==> src/rtl/resp_chk16.sv <==
// resp_chk16: sequential response checker for 16-bit gate benches.
// Consumes observed/expected pairs over valid/ready, counts vectors and
// mismatches, latches the first failing vector, and reports pass/fail
// once the beat flagged 'last' has been accepted.
//
// Optional feature macro: RESP_CHK16_SIG_EN
//   defined   -> 'sig' port and 16-bit response signature register exist
//   undefined -> no 'sig' port, no signature register
//
// Ports:
//   clk            in   rising-edge clock
//   rst_n          in   asynchronous active-low reset
//   start          in   one-cycle pulse: clear results, begin a run
//   in_valid       in   observed/expected pair present
//   in_ready       out  pair accepted this cycle (RUN and no start)
//   y              in   observed result [15:0]
//   exp            in   expected result [15:0]
//   last           in   current pair is the final vector of the run
//   done           out  run complete, results stable
//   pass           out  done with zero mismatches
//   vec_cnt        out  vectors accepted (saturating) [CNT_W-1:0]
//   err_cnt        out  mismatching vectors (saturating) [CNT_W-1:0]
//   first_err_idx  out  0-based index of first mismatch [CNT_W-1:0]
//   first_err_diff out  y ^ exp of first mismatch [15:0]
//   sig            out  response signature [15:0] (RESP_CHK16_SIG_EN only)

module resp_chk16 #(
    parameter int CNT_W = 8
) (
    input  logic             clk,
    input  logic             rst_n,
    input  logic             start,
    input  logic             in_valid,
    output logic             in_ready,
    input  logic [15:0]      y,
    input  logic [15:0]      exp,
    input  logic             last,
    output logic             done,
    output logic             pass,
    output logic [CNT_W-1:0] vec_cnt,
    output logic [CNT_W-1:0] err_cnt,
    output logic [CNT_W-1:0] first_err_idx,
    output logic [15:0]      first_err_diff
`ifdef RESP_CHK16_SIG_EN
    ,
    output logic [15:0]      sig
`endif
);

    typedef enum logic [1:0] {
        S_IDLE = 2'd0,
        S_RUN  = 2'd1,
        S_DONE = 2'd2
    } state_t;

    localparam logic [CNT_W-1:0] CNT_MAX  = '1;
    localparam logic [CNT_W-1:0] CNT_ZERO = '0;
    localparam logic [CNT_W-1:0] CNT_ONE  = CNT_W'(1);

    state_t            r_state;
    state_t            w_state_nxt;

    logic [CNT_W-1:0]  r_vec_cnt;
    logic [CNT_W-1:0]  r_err_cnt;
    logic [CNT_W-1:0]  r_first_idx;
    logic [15:0]       r_first_diff;
    logic              r_done;
    logic              r_pass;

    logic              w_ready;
    logic              w_accept;
    logic [15:0]       w_diff;
    logic              w_mis;
    logic              w_first;

    // A beat offered alongside start is dropped: start wins the cycle.
    assign w_ready  = (r_state == S_RUN) && !start;
    assign w_accept = in_valid && w_ready;
    assign w_diff   = y ^ exp;
    assign w_mis    = (w_diff != 16'h0000);
    // err_cnt saturates but never wraps to 0, so zero means no mismatch yet.
    assign w_first  = w_mis && (r_err_cnt == CNT_ZERO);

    // ---------------- state register ----------------
    always_ff @(posedge clk or negedge rst_n) begin
        if (!rst_n) begin
            r_state <= S_IDLE;
        end else begin
            r_state <= w_state_nxt;
        end
    end

    // ---------------- next-state logic ----------------
    always_comb begin
        w_state_nxt = r_state;
        if (start) begin
            w_state_nxt = S_RUN;
        end else begin
            unique case (r_state)
                S_IDLE: w_state_nxt = S_IDLE;
                S_RUN: begin
                    if (w_accept && last) begin
                        w_state_nxt = S_DONE;
                    end
                end
                S_DONE: w_state_nxt = S_DONE;
                default: w_state_nxt = S_IDLE;
            endcase
        end
    end

    // ---------------- counters and first-error capture ----------------
    always_ff @(posedge clk or negedge rst_n) begin
        if (!rst_n) begin
            r_vec_cnt    <= CNT_ZERO;
            r_err_cnt    <= CNT_ZERO;
            r_first_idx  <= CNT_ZERO;
            r_first_diff <= 16'h0000;
            r_done       <= 1'b0;
            r_pass       <= 1'b0;
        end else if (start) begin
            r_vec_cnt    <= CNT_ZERO;
            r_err_cnt    <= CNT_ZERO;
            r_first_idx  <= CNT_ZERO;
            r_first_diff <= 16'h0000;
            r_done       <= 1'b0;
            r_pass       <= 1'b0;
        end else if (w_accept) begin
            if (r_vec_cnt != CNT_MAX) begin
                r_vec_cnt <= r_vec_cnt + CNT_ONE;
            end
            if (w_mis && (r_err_cnt != CNT_MAX)) begin
                r_err_cnt <= r_err_cnt + CNT_ONE;
            end
            if (w_first) begin
                r_first_idx  <= r_vec_cnt;
                r_first_diff <= w_diff;
            end
            if (last) begin
                r_done <= 1'b1;
                // The final beat itself counts towards pass/fail.
                r_pass <= (r_err_cnt == CNT_ZERO) && !w_mis;
            end
        end
    end

`ifdef RESP_CHK16_SIG_EN
    logic [15:0] r_sig;
    logic [15:0] w_sig_nxt;

    // Shift-left LFSR step (taps 16'h1009) folded with the observed word.
    assign w_sig_nxt = {r_sig[14:0], 1'b0}
                     ^ (r_sig[15] ? 16'h1009 : 16'h0000)
                     ^ y;

    always_ff @(posedge clk or negedge rst_n) begin
        if (!rst_n) begin
            r_sig <= 16'hFFFF;
        end else if (start) begin
            r_sig <= 16'hFFFF;
        end else if (w_accept) begin
            r_sig <= w_sig_nxt;
        end
    end

    assign sig = r_sig;
`endif

    // ---------------- outputs ----------------
    assign in_ready       = w_ready;
    assign done           = r_done;
    assign pass           = r_pass;
    assign vec_cnt        = r_vec_cnt;
    assign err_cnt        = r_err_cnt;
    assign first_err_idx  = r_first_idx;
    assign first_err_diff = r_first_diff;

endmodule

==> config.mk <==
export PLATFORM = ihp-sg13g2
export DESIGN_NAME = resp_chk16
export DESIGN_NICKNAME = d
export VERILOG_FILES = /design/src/rtl/resp_chk16.sv
export SDC_FILE = /design/constraint.sdc
export NUM_CORES = 1
export LEC_CHECK = 0
export ABC_AREA = 1
export BUFFER_PORTS_ARGS = -buffer_cell sg13g2_buf_4
export CAP_MARGIN = 25
export CORE_MARGIN = 22
export CORE_UTILIZATION = 45
export CTS_CLUSTER_SIZE = 8
export DETAILED_ROUTE_END_ITERATION = 16
export GPL_ROUTABILITY_DRIVEN = 0
export PLACE_DENSITY = 0.69
export SLEW_MARGIN = 20
export SYNTH_ARGS = -nofsm -noshare
export SYNTH_HDL_FRONTEND = slang
export SYNTH_SLANG_ARGS = --single-unit
export TNS_END_PERCENT = 30
==> constraint.sdc <==
create_clock -name clk -period 1.3 [get_ports clk]
set_input_delay 0.26 -clock clk [delete_from_list [all_inputs] [get_ports clk]]
set_output_delay 0.26 -clock clk [all_outputs]
set_load 0.05 [all_outputs]
# After elaboration in Yosys (flattened, before gate mapping)
# Index checks and enable logic that the tools add are counted.
# word_totals
regBits	44
out_inout_bits	43
word_cells	55
# op_classes
addsub	2
eq_ne	5
muxes	21
bitwise_logic	1
reduce_logical	19
# ops
operator	count
two-way mux 8 bit	9
two-way mux 16 bit	3
adder 8 x 1 -> 8 bit, second input constant	2
!= test 8 bit, second input constant	2
nonzero test 16 bit	1
XOR 16 bit	1
nonzero test 2 bit	5
zero test 8 bit	1
AND reduction 2 bit	4
logical AND 1 bit	6
two-way mux 1 bit	6
two-way mux 2 bit	2
one-hot mux 2 bit (2 select lines)	1
!= test 3 x 2 -> 1 bit, second input constant	1
== test 2 x 1 -> 1 bit, second input constant	1
== test 2 bit, second input constant	1
zero test 1 bit	2

# Logic depth before layout (Yosys ltp)
# Gate-level depths: netlist of run 1.
# depth
depth_word	7
depth_mapped	13
depth_no_buf	12

# Worst setup path after synthesis of run 1
# No wires, ideal clock.
# synth_timing
kind	reg-to-reg
start	register r_vec_cnt[0], in the netlist vec_cnt[0]
end	register r_vec_cnt[5], in the netlist vec_cnt[5]
arrival_time_ps	1198
t_required_ps	1172
path_slack_ps	-26
path_stages_with_launch	14
n_path_buf	1
synth_period_minus_slack_ps	1326
path_cell_list	dfrbpq_1 > nand2_2 > nor2_2 > nand2_2 > inv_1 > nand2_2 > inv_1 > nand2_1 > nor2b_2 > nand2_1 > nand2_2 > buf_4 > nand2_1 > o21ai_1
# synth_via
elab_chain_cells	4
word_cells_on_any_way	7
classes_between	add/sub: 1; eq/ne: 1; mux: 3; reduce/logical: 2
# synth_lines
item	line_no	rtl
from (decl)	63	logic [CNT_W-1:0] r_vec_cnt;
from (signal assigned)	130	r_vec_cnt <= r_vec_cnt + CNT_ONE;
adder 8 x 1 -> 8 bit	130	
two-way mux 8 bit	129	if (r_vec_cnt != CNT_MAX) begin
two-way mux 8 bit	128	end else if (w_accept) begin
two-way mux 8 bit	121	end else if (start) begin
# Several ways; a longest one is shown, not always the timed one. The select of a mux whose other input is x is not followed.
# A chain may end at the register's enable or synchronous reset.

# Worst setup path in the final report of run 1
# layout_timing
start	register r_vec_cnt[1], in the netlist vec_cnt[1]
end	register r_vec_cnt[4], in the netlist vec_cnt[4]
# The elaborated chain is that of the path after synthesis.

==> results of run 1 <==
worst max path at each step:
stage                           from                  to  slack, ns
after floorplan                start  first_err_diff[12]      0.003
after global placement          y[3]          err_cnt[0]       0.02
after detailed placement       y[12]   first_err_diff[8]      0.005
after CTS                 vec_cnt[2]          vec_cnt[4]       0.03
after global routing      vec_cnt[0]          vec_cnt[1]     -0.005
final                     vec_cnt[1]          vec_cnt[4]       0.10
state kept, by name (all words and copies together) (netlist names):
| signal | count |
|---|---|
| first_err_diff | 16 |
| err_cnt | 8 |
| first_err_idx | 8 |
| vec_cnt | 8 |
| r_state | 2 |
| done | 1 |
| pass | 1 |
kinds of logic after synthesis:
group	count (synthesis)
flops	44
simple gates	175
compound gates	18
xor+xnor	22
buf+inv	32
layout make-up:
cell class                      instances  share of cell area (%)
Sequential cell                        44                    36.5
Multi-Input combinational cell        215                    32.9
Timing Repair Buffer                  122                    25.6
Clock buffer                           12                    2.58
Inverter                               21                    2.06
Clock inverter                          4                   0.368
per-stage QoR:
stage                     power (mW)  area, um^2  setup slack [ns]  hold WS [ns]  instances
after floorplan                 2.48        4330           0.00271         0.276        291
after global placement          2.81        5680            0.0212         0.287        396
after detailed placement        2.81        5680           0.00533         0.289        396
after CTS                       3.41        5850            0.0322         0.231        412
after global routing            3.53        5910          -0.00485         0.213        418
final                           3.39        5910             0.104         0.241        418
power by group through the flow:
| stage | registers [mW] | logic (mW) | clock network, mW |
|---|---|---|---|
| 2_1_floorplan | 2.24 | 0.239 | 0 |
| 3_3_place_gp | 2.07 | 0.737 | 0 |
| 3_5_place_dp | 2.07 | 0.740 | 0 |
| 4_1_cts | 2.05 | 0.742 | 0.620 |
| 5_1_grt | 2.05 | 0.809 | 0.673 |
| 6_report | 2.04 | 0.748 | 0.598 |
synth_stat cells (all sizes together):
master	count	area, um^2
a21o	2	25.4
a21oi	6	54.4
buf	11	120
dfrbpq	44	2160
inv	21	120
nand2	89	671
nand2b	13	118
nand3	38	345
nand3b	1	12.7
nand4	1	10.9
nor2	24	189
nor2b	3	30.8
nor3	5	52.6
nor4	1	10.9
o21ai	10	90.7
xnor2	16	232
xor2	6	87.1
what timing repair did:
| item | 4_1_cts | 5_1_grt |
|---|---|---|
| endpoints found under the setup margin | 0 | 17 |
| resized for setup | 0 | 5 |
| setup buffers | 0 | 6 |
critical path, cell delays in order (launching register included):
cell and delay (ns):
sg13g2_dfrbpq_2 0.21, sg13g2_nand2_2 0.06, sg13g2_nor2_2 0.09, sg13g2_nand2_2 0.07, sg13g2_inv_1 0.05, sg13g2_nand2_2 0.07, sg13g2_inv_2 0.05, sg13g2_nand2_2 0.06
sg13g2_nor2b_2 0.07, sg13g2_nand2_1 0.07, sg13g2_nand2_2 0.08, sg13g2_buf_8 0.10, sg13g2_nand2_1 0.05, sg13g2_o21ai_1 0.04
routing by layer:
metal	global-route usage, %	up-vias	wire [um]
Metal1	-	1207	-
Metal3	9.38	24	3700
Metal2	19.0	985	5700
Metal5	0	-	0
Metal4	0	0	109
==> impl_results.html, run 1 <==
<table>
<tr><th>Metric</th><th>Value</th></tr>
<tr><th colspan="2">Synthesis</th></tr>
<tr><td>Number of distinct standard cells referenced by the synthesized netlist</td><td>25</td></tr>
<tr><td>Xor-xnor portion of the synthesized cell area</td><td>~7.4%</td></tr>
<tr><td>Portion of netlist area occupied by mux cells</td><td>0%</td></tr>
<tr><td>Average size of a mapped cell</td><td>about 15 um^2</td></tr>
<tr><td>Flops &amp; latches, synth</td><td>44</td></tr>
<tr><td>Cell area after synthesis</td><td>approximately 4300 um^2</td></tr>
<tr><td>Simple logic cell fraction of the synthesized area</td><td>33.3%</td></tr>
<tr><td>Synthesized instance count</td><td>291</td></tr>
<tr><td>Area fraction in compound gates after synthesis</td><td>between 3 and 4%</td></tr>
<tr><td>Net count after synthesis</td><td>~330</td></tr>
<tr><td>Combinational family with the most area after synthesis</td><td>simple AND/OR/NAND/NOR gates</td></tr>
<tr><td>Share of the yosys chip area belonging to registers</td><td>49.8%</td></tr>
<tr><td>Number of warnings printed during yosys synthesis</td><td>1</td></tr>
<tr><th colspan="2">Final layout</th></tr>
<tr><td>Area of the multi-input gates</td><td>between 1500 and 2000 um^2</td></tr>
<tr><td>Leading cell types in the layout, fill and taps excluded</td><td>89 x sg13g2_buf_4, 81 x sg13g2_nand2_1, 41 x sg13g2_dfrbpq_1</td></tr>
<tr><td>Post-route core utilization</td><td>63.9%</td></tr>
<tr><td>Reg area</td><td>2160 um^2</td></tr>
<tr><td>Number of inserted diodes</td><td>0</td></tr>
<tr><td>Area grow syn2layout</td><td>36.7%</td></tr>
<tr><td>Net total in the final layout</td><td>450</td></tr>
<tr><td>Number of fill cells in the layout</td><td>501</td></tr>
<tr><td>Fraction of final layout cells with drive strength greater than 1</td><td>28.2%</td></tr>
<tr><td>Most common library cell in the layout ignoring fill and taps</td><td>sg13g2_buf_4</td></tr>
<tr><th colspan="2">Timing</th></tr>
<tr><td>Final-layout setup total negative slack</td><td>0 ns</td></tr>
<tr><td>Max-fanout violation count</td><td>0</td></tr>
<tr><td>Fmax achieved</td><td>around 0.84 GHz</td></tr>
<tr><td>Transition time at the pin with the least slew margin</td><td>approximately 0.33 ns</td></tr>
<tr><td>Worst Skew</td><td>0.00608 ns</td></tr>
<tr><td>Crit path time final</td><td>roughly 1.2 ns</td></tr>
<tr><td>Fraction of the cycle the final worst path needs</td><td>92.0%</td></tr>
<tr><td>Number of endpoints failing setup at the final stage</td><td>0</td></tr>
<tr><td>Relative max-transition margin</td><td>86.9%</td></tr>
<tr><td>Max Transition Viols Final</td><td>0</td></tr>
<tr><td>Final count of hold timing violations</td><td>0</td></tr>
<tr><th colspan="2">Floorplan</th></tr>
<tr><td>I/O pin count</td><td>80</td></tr>
<tr><td>Number of placement rows</td><td>25</td></tr>
<tr><td>Area of the core</td><td>between 9000 and 10000 um^2</td></tr>
<tr><td>Chip width</td><td>about 140 um</td></tr>
<tr><td>Area of the die</td><td>slightly above 20000 um^2</td></tr>
<tr><td>Die height</td><td>142 um</td></tr>
<tr><td>Initial standard-cell utilization of the core</td><td>around 47%</td></tr>
<tr><td>Tap cell count</td><td>0</td></tr>
<tr><th colspan="2">Global routing</th></tr>
<tr><td>Maximum number of pins on one net before global-route repair</td><td>9</td></tr>
<tr><td>Antenna violations before repair</td><td>0</td></tr>
<tr><td>Via count of the first global-routing pass</td><td>2296</td></tr>
<tr><td>Total global routing track utilization</td><td>a little under 7%</td></tr>
<tr><td>Total global routing overflow</td><td>0</td></tr>
<tr><td>First-pass GRT wire length</td><td>approximately 15000 um</td></tr>
<tr><th colspan="2">Setup path</th></tr>
<tr><td>Crit Path Category</td><td>reg -&gt; reg</td></tr>
<tr><td>Worst reg2reg path startpoint</td><td>vec_cnt[1]</td></tr>
<tr><td>Terminus of the critical flop-to-flop path</td><td>vec_cnt[4]</td></tr>
<tr><td>Worst Path Required</td><td>1.40 ns</td></tr>
<tr><td>CP endpoint kind</td><td>register</td></tr>
<tr><td>R2R depth</td><td>13</td></tr>
<tr><td>Top fanout value on the critical path</td><td>8</td></tr>
<tr><td>CP Data Arrival Time</td><td>1.29 ns</td></tr>
<tr><td>Kind of start point of the critical path</td><td>register</td></tr>
<tr><td>Reg-to-reg setup timing slack</td><td>0.10 ns</td></tr>
<tr><th colspan="2">Power and ir drop</th></tr>
<tr><td>Proportion of total power due to net switching</td><td>23.6%</td></tr>
<tr><td>Sequential power share</td><td>between 60% and 70%</td></tr>
<tr><td>Relative contribution of the clock network to total power</td><td>17.6%</td></tr>
<tr><td>Leakage power of the design</td><td>roughly 250 nW</td></tr>
<tr><td>Power density relative to cell area</td><td>573 nW/um^2</td></tr>
<tr><td>Power spent charging and discharging nets</td><td>800 uW</td></tr>
<tr><td>Maximum ir drop on the vdd rail</td><td>around 6 mV</td></tr>
<tr><td>P_int</td><td>2.59 mW</td></tr>
<tr><td>Share of total power in combinational logic</td><td>between 20% and 30%</td></tr>
<tr><th colspan="2">Run</th></tr>
<tr><td>Number of max-cap violations</td><td>0</td></tr>
<tr><th colspan="2">Clocking</th></tr>
<tr><td>CTS max path bufs</td><td>2</td></tr>
<tr><td>Clock tree from TritonCTS</td><td>built</td></tr>
<tr><td>CTS Buf Count</td><td>9</td></tr>
<tr><td>Count of hold-fix buffers inserted at cts</td><td>0</td></tr>
<tr><td>Clock sinks</td><td>44</td></tr>
<tr><td>Clock-pin slew on the worst setup and hold paths</td><td>0.05 ns</td></tr>
<tr><td>Clock tree root driver cell</td><td>sg13g2_buf_4</td></tr>
<tr><td>Insertion delay of the later-clocked pin in the worst-skew pair</td><td>0.23 ns</td></tr>
<tr><td>H-tree level count</td><td>3</td></tr>
<tr><th colspan="2">Routing</th></tr>
<tr><td>Overall routed net length</td><td>9510 um</td></tr>
<tr><td>Detailed-route DRC error count</td><td>0</td></tr>
<tr><td>Mean number of vias per cell</td><td>5.30</td></tr>
<tr><td>Pre-Repair DR Iteration Count</td><td>4</td></tr>
<tr><td>Antenna violation net count after detailed routing</td><td>0</td></tr>
<tr><td>Vias after detailed routing</td><td>2216</td></tr>
<tr><td>Number of violations reported at the end of detailed-routing iteration 0</td><td>113</td></tr>
<tr><td>Wire per inst</td><td>around 23 um</td></tr>
<tr><th colspan="2">Placed design</th></tr>
<tr><td>Post-DP HPWL</td><td>a little under 8000 um</td></tr>
<tr><td>Port Buffers</td><td>between 70 and 80</td></tr>
<tr><th colspan="2">Status</th></tr>
<tr><td>Outcome</td><td>finished, final reports clean</td></tr>
<tr><th colspan="2">Min path</th></tr>
<tr><td>Worst min-delay path class</td><td>in -&gt; async</td></tr>
</table>
No activity file was read; power rests on OpenSTA's default activity.
==> inputs of run 2 (changes only) <==
Settings changed: BUFFER_PORTS_ARGS -buffer_cell sg13g2_buf_4 to -buffer_cell sg13g2_buf_2, CTS_CLUSTER_DIAMETER set to 30, CTS_CLUSTER_SIZE 8 to not set.
==> run 2 against run 1 <==
Clock skew rose by 0.00074 ns. Clock-buffer cell count did not move. Hold slack improved by 0.012 ns.
==> impl_results.html, run 2 (synthesized netlist as in run 1, its figures left out) <==
<table>
<tr><th>Metric</th><th>Value</th></tr>
<tr><th colspan="2">Status</th></tr>
<tr><td>Outcome</td><td>finished, final reports clean</td></tr>
<tr><th colspan="2">Placed design</th></tr>
<tr><td>Post-place instance area</td><td>5240 um^2</td></tr>
<tr><td>Post-DP HPWL</td><td>7760 um</td></tr>
<tr><td>Port Buffers</td><td>79</td></tr>
<tr><td>Dpl ws</td><td>-0.0213 ns</td></tr>
<tr><td>Placed instance count</td><td>393</td></tr>
<tr><th colspan="2">Power and ir drop</th></tr>
<tr><td>Maximum ir drop on the vdd rail</td><td>8.71 mV</td></tr>
<tr><td>Leakage power of the design</td><td>260 nW</td></tr>
<tr><td>Power density relative to cell area</td><td>605 nW/um^2</td></tr>
<tr><td>PnR Total Power</td><td>3.32 mW</td></tr>
<tr><th colspan="2">Floorplan</th></tr>
<tr><td>Die height</td><td>142 um</td></tr>
<tr><td>Initial standard-cell utilization of the core</td><td>46.7%</td></tr>
<tr><td>Number of placement rows</td><td>25</td></tr>
<tr><td>Area of the die</td><td>20200 um^2</td></tr>
<tr><td>Area of the core</td><td>9250 um^2</td></tr>
<tr><td>Chip width</td><td>~140 um</td></tr>
<tr><td>Tap cell count</td><td>0</td></tr>
<tr><td>I/O pin count</td><td>80</td></tr>
<tr><th colspan="2">Final layout</th></tr>
<tr><td>Fraction of final layout cells with drive strength greater than 1</td><td>28.5%</td></tr>
<tr><td>Most common library cell in the layout ignoring fill and taps</td><td>sg13g2_buf_2</td></tr>
<tr><td>Area grow syn2layout</td><td>26.9%</td></tr>
<tr><td>Final cell count without fillers</td><td>about 420</td></tr>
<tr><td>Final standard cell area without fillers</td><td>5490 um^2</td></tr>
<tr><td>Net total in the final layout</td><td>449</td></tr>
<tr><td>Number of inserted diodes</td><td>0</td></tr>
<tr><td>Number of fill cells in the layout</td><td>532</td></tr>
<tr><td>Largest register FFs</td><td>16</td></tr>
<tr><td>Leading cell types in the layout, fill and taps excluded</td><td>84 x sg13g2_buf_2, 81 x sg13g2_nand2_1, 40 x sg13g2_dfrbpq_1</td></tr>
<tr><th colspan="2">Timing</th></tr>
<tr><td>Number of endpoints failing setup at the final stage</td><td>0</td></tr>
<tr><td>Final count of hold timing violations</td><td>0</td></tr>
<tr><td>Worst Hold Margin</td><td>0.253 ns</td></tr>
<tr><td>Fmax achieved</td><td>approximately 0.83 GHz</td></tr>
<tr><td>Relative max-transition margin</td><td>90.9%</td></tr>
<tr><td>Max Transition Viols Final</td><td>0</td></tr>
<tr><td>Max-fanout violation count</td><td>0</td></tr>
<tr><td>Unrepaired setup endpoints after global routing</td><td>yes</td></tr>
<tr><td>Fraction of the cycle the final worst path needs</td><td>between 90% and 100%</td></tr>
<tr><td>Transition time at the pin with the least slew margin</td><td>roughly 0.23 ns</td></tr>
<tr><td>Crit path time final</td><td>1.21 ns</td></tr>
<tr><td>Worst Skew</td><td>between 0.006 and 0.007 ns</td></tr>
<tr><td>Worst setup slack after layout</td><td>0.0896 ns</td></tr>
<tr><th colspan="2">Routing</th></tr>
<tr><td>Vias after detailed routing</td><td>~2200</td></tr>
<tr><td>Mean number of vias per cell</td><td>5.30</td></tr>
<tr><td>Overall routed net length</td><td>between 9000 and 10000 um</td></tr>
<tr><td>Number of violations reported at the end of detailed-routing iteration 0</td><td>132</td></tr>
<tr><td>Wire per inst</td><td>23.1 um</td></tr>
<tr><td>Antenna violation net count after detailed routing</td><td>0</td></tr>
<tr><td>Detailed-route DRC error count</td><td>0</td></tr>
<tr><td>Pre-Repair DR Iteration Count</td><td>4</td></tr>
<tr><th colspan="2">Setup path</th></tr>
<tr><td>Worst reg2reg path startpoint</td><td>err_cnt[1]</td></tr>
<tr><td>Worst Path Required</td><td>1.42 ns</td></tr>
<tr><td>CP Cell Sequence</td><td>nor2_2 -&gt; nand3b_1 -&gt; nor4_2 -&gt; buf_1 -&gt; nand2_2 -&gt; inv_4 -&gt; buf_4 -&gt; nand2b_1 -&gt; nand2_1</td></tr>
<tr><td>Slowest library cell on the worst path</td><td>sg13g2_dfrbpq_2</td></tr>
<tr><td>Crit Path Category</td><td>reg -&gt; reg</td></tr>
<tr><td>R2R depth</td><td>9</td></tr>
<tr><td>Reg-to-reg setup timing slack</td><td>0.09 ns</td></tr>
<tr><td>Count of buffer and inverter cells on the critical path</td><td>3</td></tr>
<tr><td>CP Data Arrival Time</td><td>between 1 and 1.5 ns</td></tr>
<tr><td>Kind of start point of the critical path</td><td>register</td></tr>
<tr><td>Terminus of the critical flop-to-flop path</td><td>first_err_diff[8]</td></tr>
<tr><td>Top fanout value on the critical path</td><td>8</td></tr>
<tr><td>Peak per-stage delay on the critical path</td><td>0.21 ns</td></tr>
<tr><td>CP endpoint kind</td><td>register</td></tr>
<tr><td>Crit-path leading delay family</td><td>simple AND/OR/NAND/NOR gates</td></tr>
<tr><th colspan="2">Clocking</th></tr>
<tr><td>H-tree level count</td><td>3</td></tr>
<tr><td>Clock sinks</td><td>44</td></tr>
<tr><td>Clock tree from TritonCTS</td><td>built</td></tr>
<tr><td>Insertion delay of the later-clocked pin in the worst-skew pair</td><td>~0.23 ns</td></tr>
<tr><td>CTS Buf Count</td><td>9</td></tr>
<tr><td>Clock-pin slew on the worst setup and hold paths</td><td>0.05 ns</td></tr>
<tr><td>Clock tree root driver cell</td><td>sg13g2_buf_4</td></tr>
<tr><td>CTS max path bufs</td><td>2</td></tr>
<tr><th colspan="2">Global routing</th></tr>
<tr><td>Total global routing overflow</td><td>0</td></tr>
<tr><td>Total global routing track utilization</td><td>6.72%</td></tr>
<tr><td>Antenna violations before repair</td><td>0</td></tr>
<tr><td>Maximum number of pins on one net before global-route repair</td><td>9</td></tr>
<tr><td>First-pass GRT wire length</td><td>around 15000 um</td></tr>
<tr><td>Via count of the first global-routing pass</td><td>roughly 2300</td></tr>
<tr><th colspan="2">Min path</th></tr>
<tr><td>Number of cells on the worst hold path</td><td>3</td></tr>
<tr><td>Worst min-delay path class</td><td>in -&gt; reg</td></tr>
<tr><td>Hold-critical path endpoint</td><td>vec_cnt[0]</td></tr>
<tr><td>Hold Path Origin</td><td>in_valid</td></tr>
<tr><th colspan="2">Run</th></tr>
<tr><td>Number of max-cap violations</td><td>0</td></tr>
</table>
run 2: repair_timing:
action / 4_1_cts / 5_1_grt
gates resized for setup: 0 / 5
hold buffers: 0 / 0
setup buffers: 0 / 8
endpoints found under the setup margin: 0 / 32
run 2: final cells by class:
class / count / area (um^2) / share of cell area (%)
inverters: 21 / 120 / 2.18
flip-flops and latches: 44 / 2160 / 39.4
clock buffers: 12 / 152 / 2.78
multi-input cells: 215 / 1950 / 35.5
clock inverters: 4 / 21.8 / 0.397
repair buffers: 121 / 1090 / 19.8
run 2: worst max path at each step:
stage / from / to / slack (ns) / depth (start not counted)
after floorplan: start / first_err_diff[12] / 0.003 / 9
after global placement: y[3] / first_err_idx[0] / 0.02 / 11
after detailed placement: y[3] / first_err_idx[3] / -0.02 / 11
after CTS: err_cnt[1] / first_err_diff[8] / 0.05 / 9
after global routing: err_cnt[1] / first_err_diff[8] / -0.03 / 9
final: err_cnt[1] / first_err_diff[8] / 0.09 / 9
run 2: power breakdown:
| group | switching, mW | internal [mW] | total (mW) |
|---|---|---|---|
| clock network | 0.308 | 0.289 | 0.598 |
| registers | 0.0521 | 1.99 | 2.04 |
| logic | 0.441 | 0.238 | 0.679 |
| total | 0.802 | 2.52 | 3.32 |
run 2: layer usage:
layer / vias up / global-route usage (%) / wire length [um]
Metal5: - / 0 / 0
Metal1: 1213 / - / -
Metal2: 971 / 19.0 / 5830
Metal3: 26 / 9.15 / 3670
Metal4: 0 / 0 / 159
run 2: per-stage QoR:
step / utilization [%] / TNS [ns]
2_1_floorplan: - / 0
3_3_place_gp: 56.6 / 0
3_5_place_dp: 56.6 / -0.0786
4_1_cts: 58.5 / 0
5_1_grt: 59.3 / -0.144
6_report: 59.3 / 0
run 2: tightest hold or removal path, cell delays in order:
cell and delay (ns):
sg13g2_buf_2 0.06, sg13g2_nand2_2 0.06, sg13g2_o21ai_1 0.07
==> inputs of run 3 (changes only) <==
Settings changed: GPL_TIMING_DRIVEN set to 0.
==> run 3 against run 2 <==
Routed wire length up 3.5%. Sequential share of layout area down 0.31 points. Clock power up 2%. Via count up 1.8%. Critical endpoint is now vec_cnt[3]. Largest cell class unchanged. Highest routed layer unchanged.
==> impl_results.html, run 3 (synthesized netlist as in run 1, its figures left out) <==
<table>
<tr><th>Metric</th><th>Value</th></tr>
<tr><th colspan="2">Clocking</th></tr>
<tr><td>Clock sinks</td><td>44</td></tr>
<tr><td>Insertion delay of the later-clocked pin in the worst-skew pair</td><td>0.23 ns</td></tr>
<tr><td>Count of hold-fix buffers inserted at cts</td><td>0</td></tr>
<tr><td>Clock tree root driver cell</td><td>sg13g2_buf_4</td></tr>
<tr><td>Clock-pin slew on the worst setup and hold paths</td><td>0.05 ns</td></tr>
<tr><td>Clock tree from TritonCTS</td><td>built</td></tr>
<tr><td>CTS max path bufs</td><td>2</td></tr>
<tr><td>CTS Buf Count</td><td>9</td></tr>
<tr><td>H-tree level count</td><td>3</td></tr>
<tr><th colspan="2">Timing</th></tr>
<tr><td>Final count of hold timing violations</td><td>0</td></tr>
<tr><td>Fraction of the cycle the final worst path needs</td><td>93.3%</td></tr>
<tr><td>Relative max-transition margin</td><td>~90%</td></tr>
<tr><td>Max Transition Viols Final</td><td>0</td></tr>
<tr><td>Transition time at the pin with the least slew margin</td><td>~0.25 ns</td></tr>
<tr><td>Final-layout setup total negative slack</td><td>0 ns</td></tr>
<tr><td>Crit path time final</td><td>1.21 ns</td></tr>
<tr><td>Number of endpoints failing setup at the final stage</td><td>0</td></tr>
<tr><td>Worst Skew</td><td>0.00743 ns</td></tr>
<tr><td>Fmax achieved</td><td>about 0.8 GHz</td></tr>
<tr><td>Worst setup slack after layout</td><td>0.0870 ns</td></tr>
<tr><td>Max-fanout violation count</td><td>0</td></tr>
<tr><th colspan="2">Status</th></tr>
<tr><td>Outcome</td><td>finished, final reports clean</td></tr>
<tr><th colspan="2">Global routing</th></tr>
<tr><td>Maximum number of pins on one net before global-route repair</td><td>9</td></tr>
<tr><td>Via count of the first global-routing pass</td><td>2318</td></tr>
<tr><td>Total global routing track utilization</td><td>6.90%</td></tr>
<tr><td>Antenna violations before repair</td><td>0</td></tr>
<tr><td>First-pass GRT wire length</td><td>15000 um</td></tr>
<tr><td>Total global routing overflow</td><td>0</td></tr>
<tr><th colspan="2">Power and ir drop</th></tr>
<tr><td>P_int</td><td>~2.5 mW</td></tr>
<tr><td>Leakage power of the design</td><td>255 nW</td></tr>
<tr><td>Relative contribution of the clock network to total power</td><td>18.2%</td></tr>
<tr><td>Share of total power in combinational logic</td><td>20.8%</td></tr>
<tr><td>Power spent charging and discharging nets</td><td>817 uW</td></tr>
<tr><td>Maximum ir drop on the vdd rail</td><td>approximately 11 mV</td></tr>
<tr><td>Proportion of total power due to net switching</td><td>between 20% and 30%</td></tr>
<tr><td>Sequential power share</td><td>60.9%</td></tr>
<tr><td>Power density relative to cell area</td><td>605 nW/um^2</td></tr>
<tr><th colspan="2">Floorplan</th></tr>
<tr><td>I/O pin count</td><td>80</td></tr>
<tr><td>Area of the core</td><td>9250 um^2</td></tr>
<tr><td>Area of the die</td><td>20200 um^2</td></tr>
<tr><td>Chip width</td><td>142 um</td></tr>
<tr><td>Number of placement rows</td><td>25</td></tr>
<tr><td>Die height</td><td>142 um</td></tr>
<tr><td>Initial standard-cell utilization of the core</td><td>46.7%</td></tr>
<tr><td>Tap cell count</td><td>0</td></tr>
<tr><th colspan="2">Placed design</th></tr>
<tr><td>Dpl ws</td><td>-0.348 ns</td></tr>
<tr><td>Port Buffers</td><td>78</td></tr>
<tr><td>Post-DP HPWL</td><td>7980 um</td></tr>
<tr><th colspan="2">Final layout</th></tr>
<tr><td>Largest register FFs</td><td>16</td></tr>
<tr><td>Fraction of final layout cells with drive strength greater than 1</td><td>30.7%</td></tr>
<tr><td>Area of the multi-input gates</td><td>1950 um^2</td></tr>
<tr><td>Number of fill cells in the layout</td><td>about 530</td></tr>
<tr><td>Post-route core utilization</td><td>59.9%</td></tr>
<tr><td>Area grow syn2layout</td><td>28.1%</td></tr>
<tr><td>Most common library cell in the layout ignoring fill and taps</td><td>sg13g2_buf_2</td></tr>
<tr><td>Reg area</td><td>2170 um^2</td></tr>
<tr><td>Net total in the final layout</td><td>449</td></tr>
<tr><td>Leading cell types in the layout, fill and taps excluded</td><td>87 x sg13g2_buf_2, 81 x sg13g2_nand2_1, 38 x sg13g2_nand3_1, 38 x sg13g2_dfrbpq_1, 31 x sg13g2_buf_1</td></tr>
<tr><td>Number of inserted diodes</td><td>0</td></tr>
<tr><th colspan="2">Routing</th></tr>
<tr><td>Vias after detailed routing</td><td>2250</td></tr>
<tr><td>Detailed-route DRC error count</td><td>0</td></tr>
<tr><td>Mean number of vias per cell</td><td>5.40</td></tr>
<tr><td>Routed length on Metal4</td><td>276 um</td></tr>
<tr><td>Pre-Repair DR Iteration Count</td><td>4</td></tr>
<tr><td>Metal3 wirelength from detailed routing</td><td>4030 um</td></tr>
<tr><td>Post-route Metal2 wirelength</td><td>5680 um</td></tr>
<tr><td>Wire per inst</td><td>~24 um</td></tr>
<tr><td>Max Used Layer</td><td>Metal4</td></tr>
<tr><td>Number of violations reported at the end of detailed-routing iteration 0</td><td>103</td></tr>
<tr><td>Overall routed net length</td><td>roughly 10000 um</td></tr>
<tr><td>Antenna violation net count after detailed routing</td><td>0</td></tr>
<tr><th colspan="2">Setup path</th></tr>
<tr><td>Worst reg2reg path startpoint</td><td>vec_cnt[1]</td></tr>
<tr><td>R2R depth</td><td>14</td></tr>
<tr><td>Worst Path Required</td><td>1.40 ns</td></tr>
<tr><td>CP Capture Point</td><td>vec_cnt[3]</td></tr>
<tr><td>CP endpoint kind</td><td>register</td></tr>
<tr><td>First element of the critical path</td><td>vec_cnt[1]</td></tr>
<tr><td>Crit Path Category</td><td>reg -&gt; reg</td></tr>
<tr><td>CP Data Arrival Time</td><td>roughly 1.3 ns</td></tr>
<tr><td>Kind of start point of the critical path</td><td>register</td></tr>
<tr><td>Top fanout value on the critical path</td><td>8</td></tr>
<tr><td>Terminus of the critical flop-to-flop path</td><td>vec_cnt[3]</td></tr>
<tr><td>Reg-to-reg setup timing slack</td><td>0.09 ns</td></tr>
<tr><th colspan="2">Run</th></tr>
<tr><td>Number of max-cap violations</td><td>0</td></tr>
<tr><th colspan="2">Min path</th></tr>
<tr><td>Hold Path Origin</td><td>start</td></tr>
<tr><td>Worst min-delay path class</td><td>in -&gt; reg</td></tr>
</table>
==> run 3: per-layer routing <==
metal	global-route usage (%)	vias up
Metal3	10.2	48
Metal5	0	-
Metal2	18.4	995
Metal1	-	1207
Metal4	0	0
==> run 3: metrics by stage <==
| stage | std cells | hold WS (ns) | cell area [um^2] | total power [mW] |
|---|---|---|---|---|
| after floorplan | 291 | 0.276 | 4330 | 2.48 |
| after global placement | 369 | 0.282 | 5040 | 2.69 |
| after detailed placement | 387 | 0.287 | 5170 | 2.72 |
| after CTS | 408 | 0.159 | 5410 | 3.34 |
| after global routing | 417 | 0.152 | 5540 | 3.48 |
| final | 417 | 0.172 | 5540 | 3.35 |
==> run 3: worst min-delay path by stage <==
stage | endpoint | slack, ns | cells past startpoint
6_report | err_cnt[7] | 0.17 | 2
5_1_grt | err_cnt[7] | 0.15 | 2
4_1_cts | err_cnt[7] | 0.16 | 2
3_5_place_dp | first_err_diff[2] | 0.29 | 2
3_3_place_gp | first_err_idx[0] | 0.28 | 2
2_1_floorplan | r_state[1] | 0.28 | 2
==> run 3: cell type report <==
class | count | share of cell area (%)
inverter | 21 | 2.23
buffer | 11 | 2.32
clock inverter | 4 | 0.393
sequential | 44 | 39.1
multi-input combinational | 215 | 35.3
clock buffer | 12 | 2.75
timing repair buffer | 110 | 18.0
==> run 3: worst max-delay path, stage by stage, from the launching register on <==
cell and delay [ns]:
sg13g2_dfrbpq_2 0.21, sg13g2_nand2_2 0.06, sg13g2_nor2_2 0.09, sg13g2_nand2_2 0.07
sg13g2_inv_1 0.05, sg13g2_nand2_2 0.06, sg13g2_inv_2 0.04, sg13g2_nand2_2 0.06
sg13g2_nor2b_2 0.06, sg13g2_nand2_1 0.06, sg13g2_nand2_2 0.07, sg13g2_buf_8 0.09
sg13g2_buf_8 0.07, sg13g2_nand2_1 0.05, sg13g2_o21ai_1 0.05
==> run 3: power by group through the flow <==
stage | registers (mW) | clock network (mW) | logic [mW]
after CTS | 2.04 | 0.626 | 0.671
after detailed placement | 2.07 | 0 | 0.652
after global placement | 2.07 | 0 | 0.627
after global routing | 2.05 | 0.675 | 0.756
after floorplan | 2.24 | 0 | 0.239
final | 2.04 | 0.611 | 0.699
==> run 3: repair_timing <==
action,CTS,global route
endpoints found under the setup margin,29,29
setup buffers,5,9
pin swaps,2,7
cloned,0,0
resized for setup,9,15
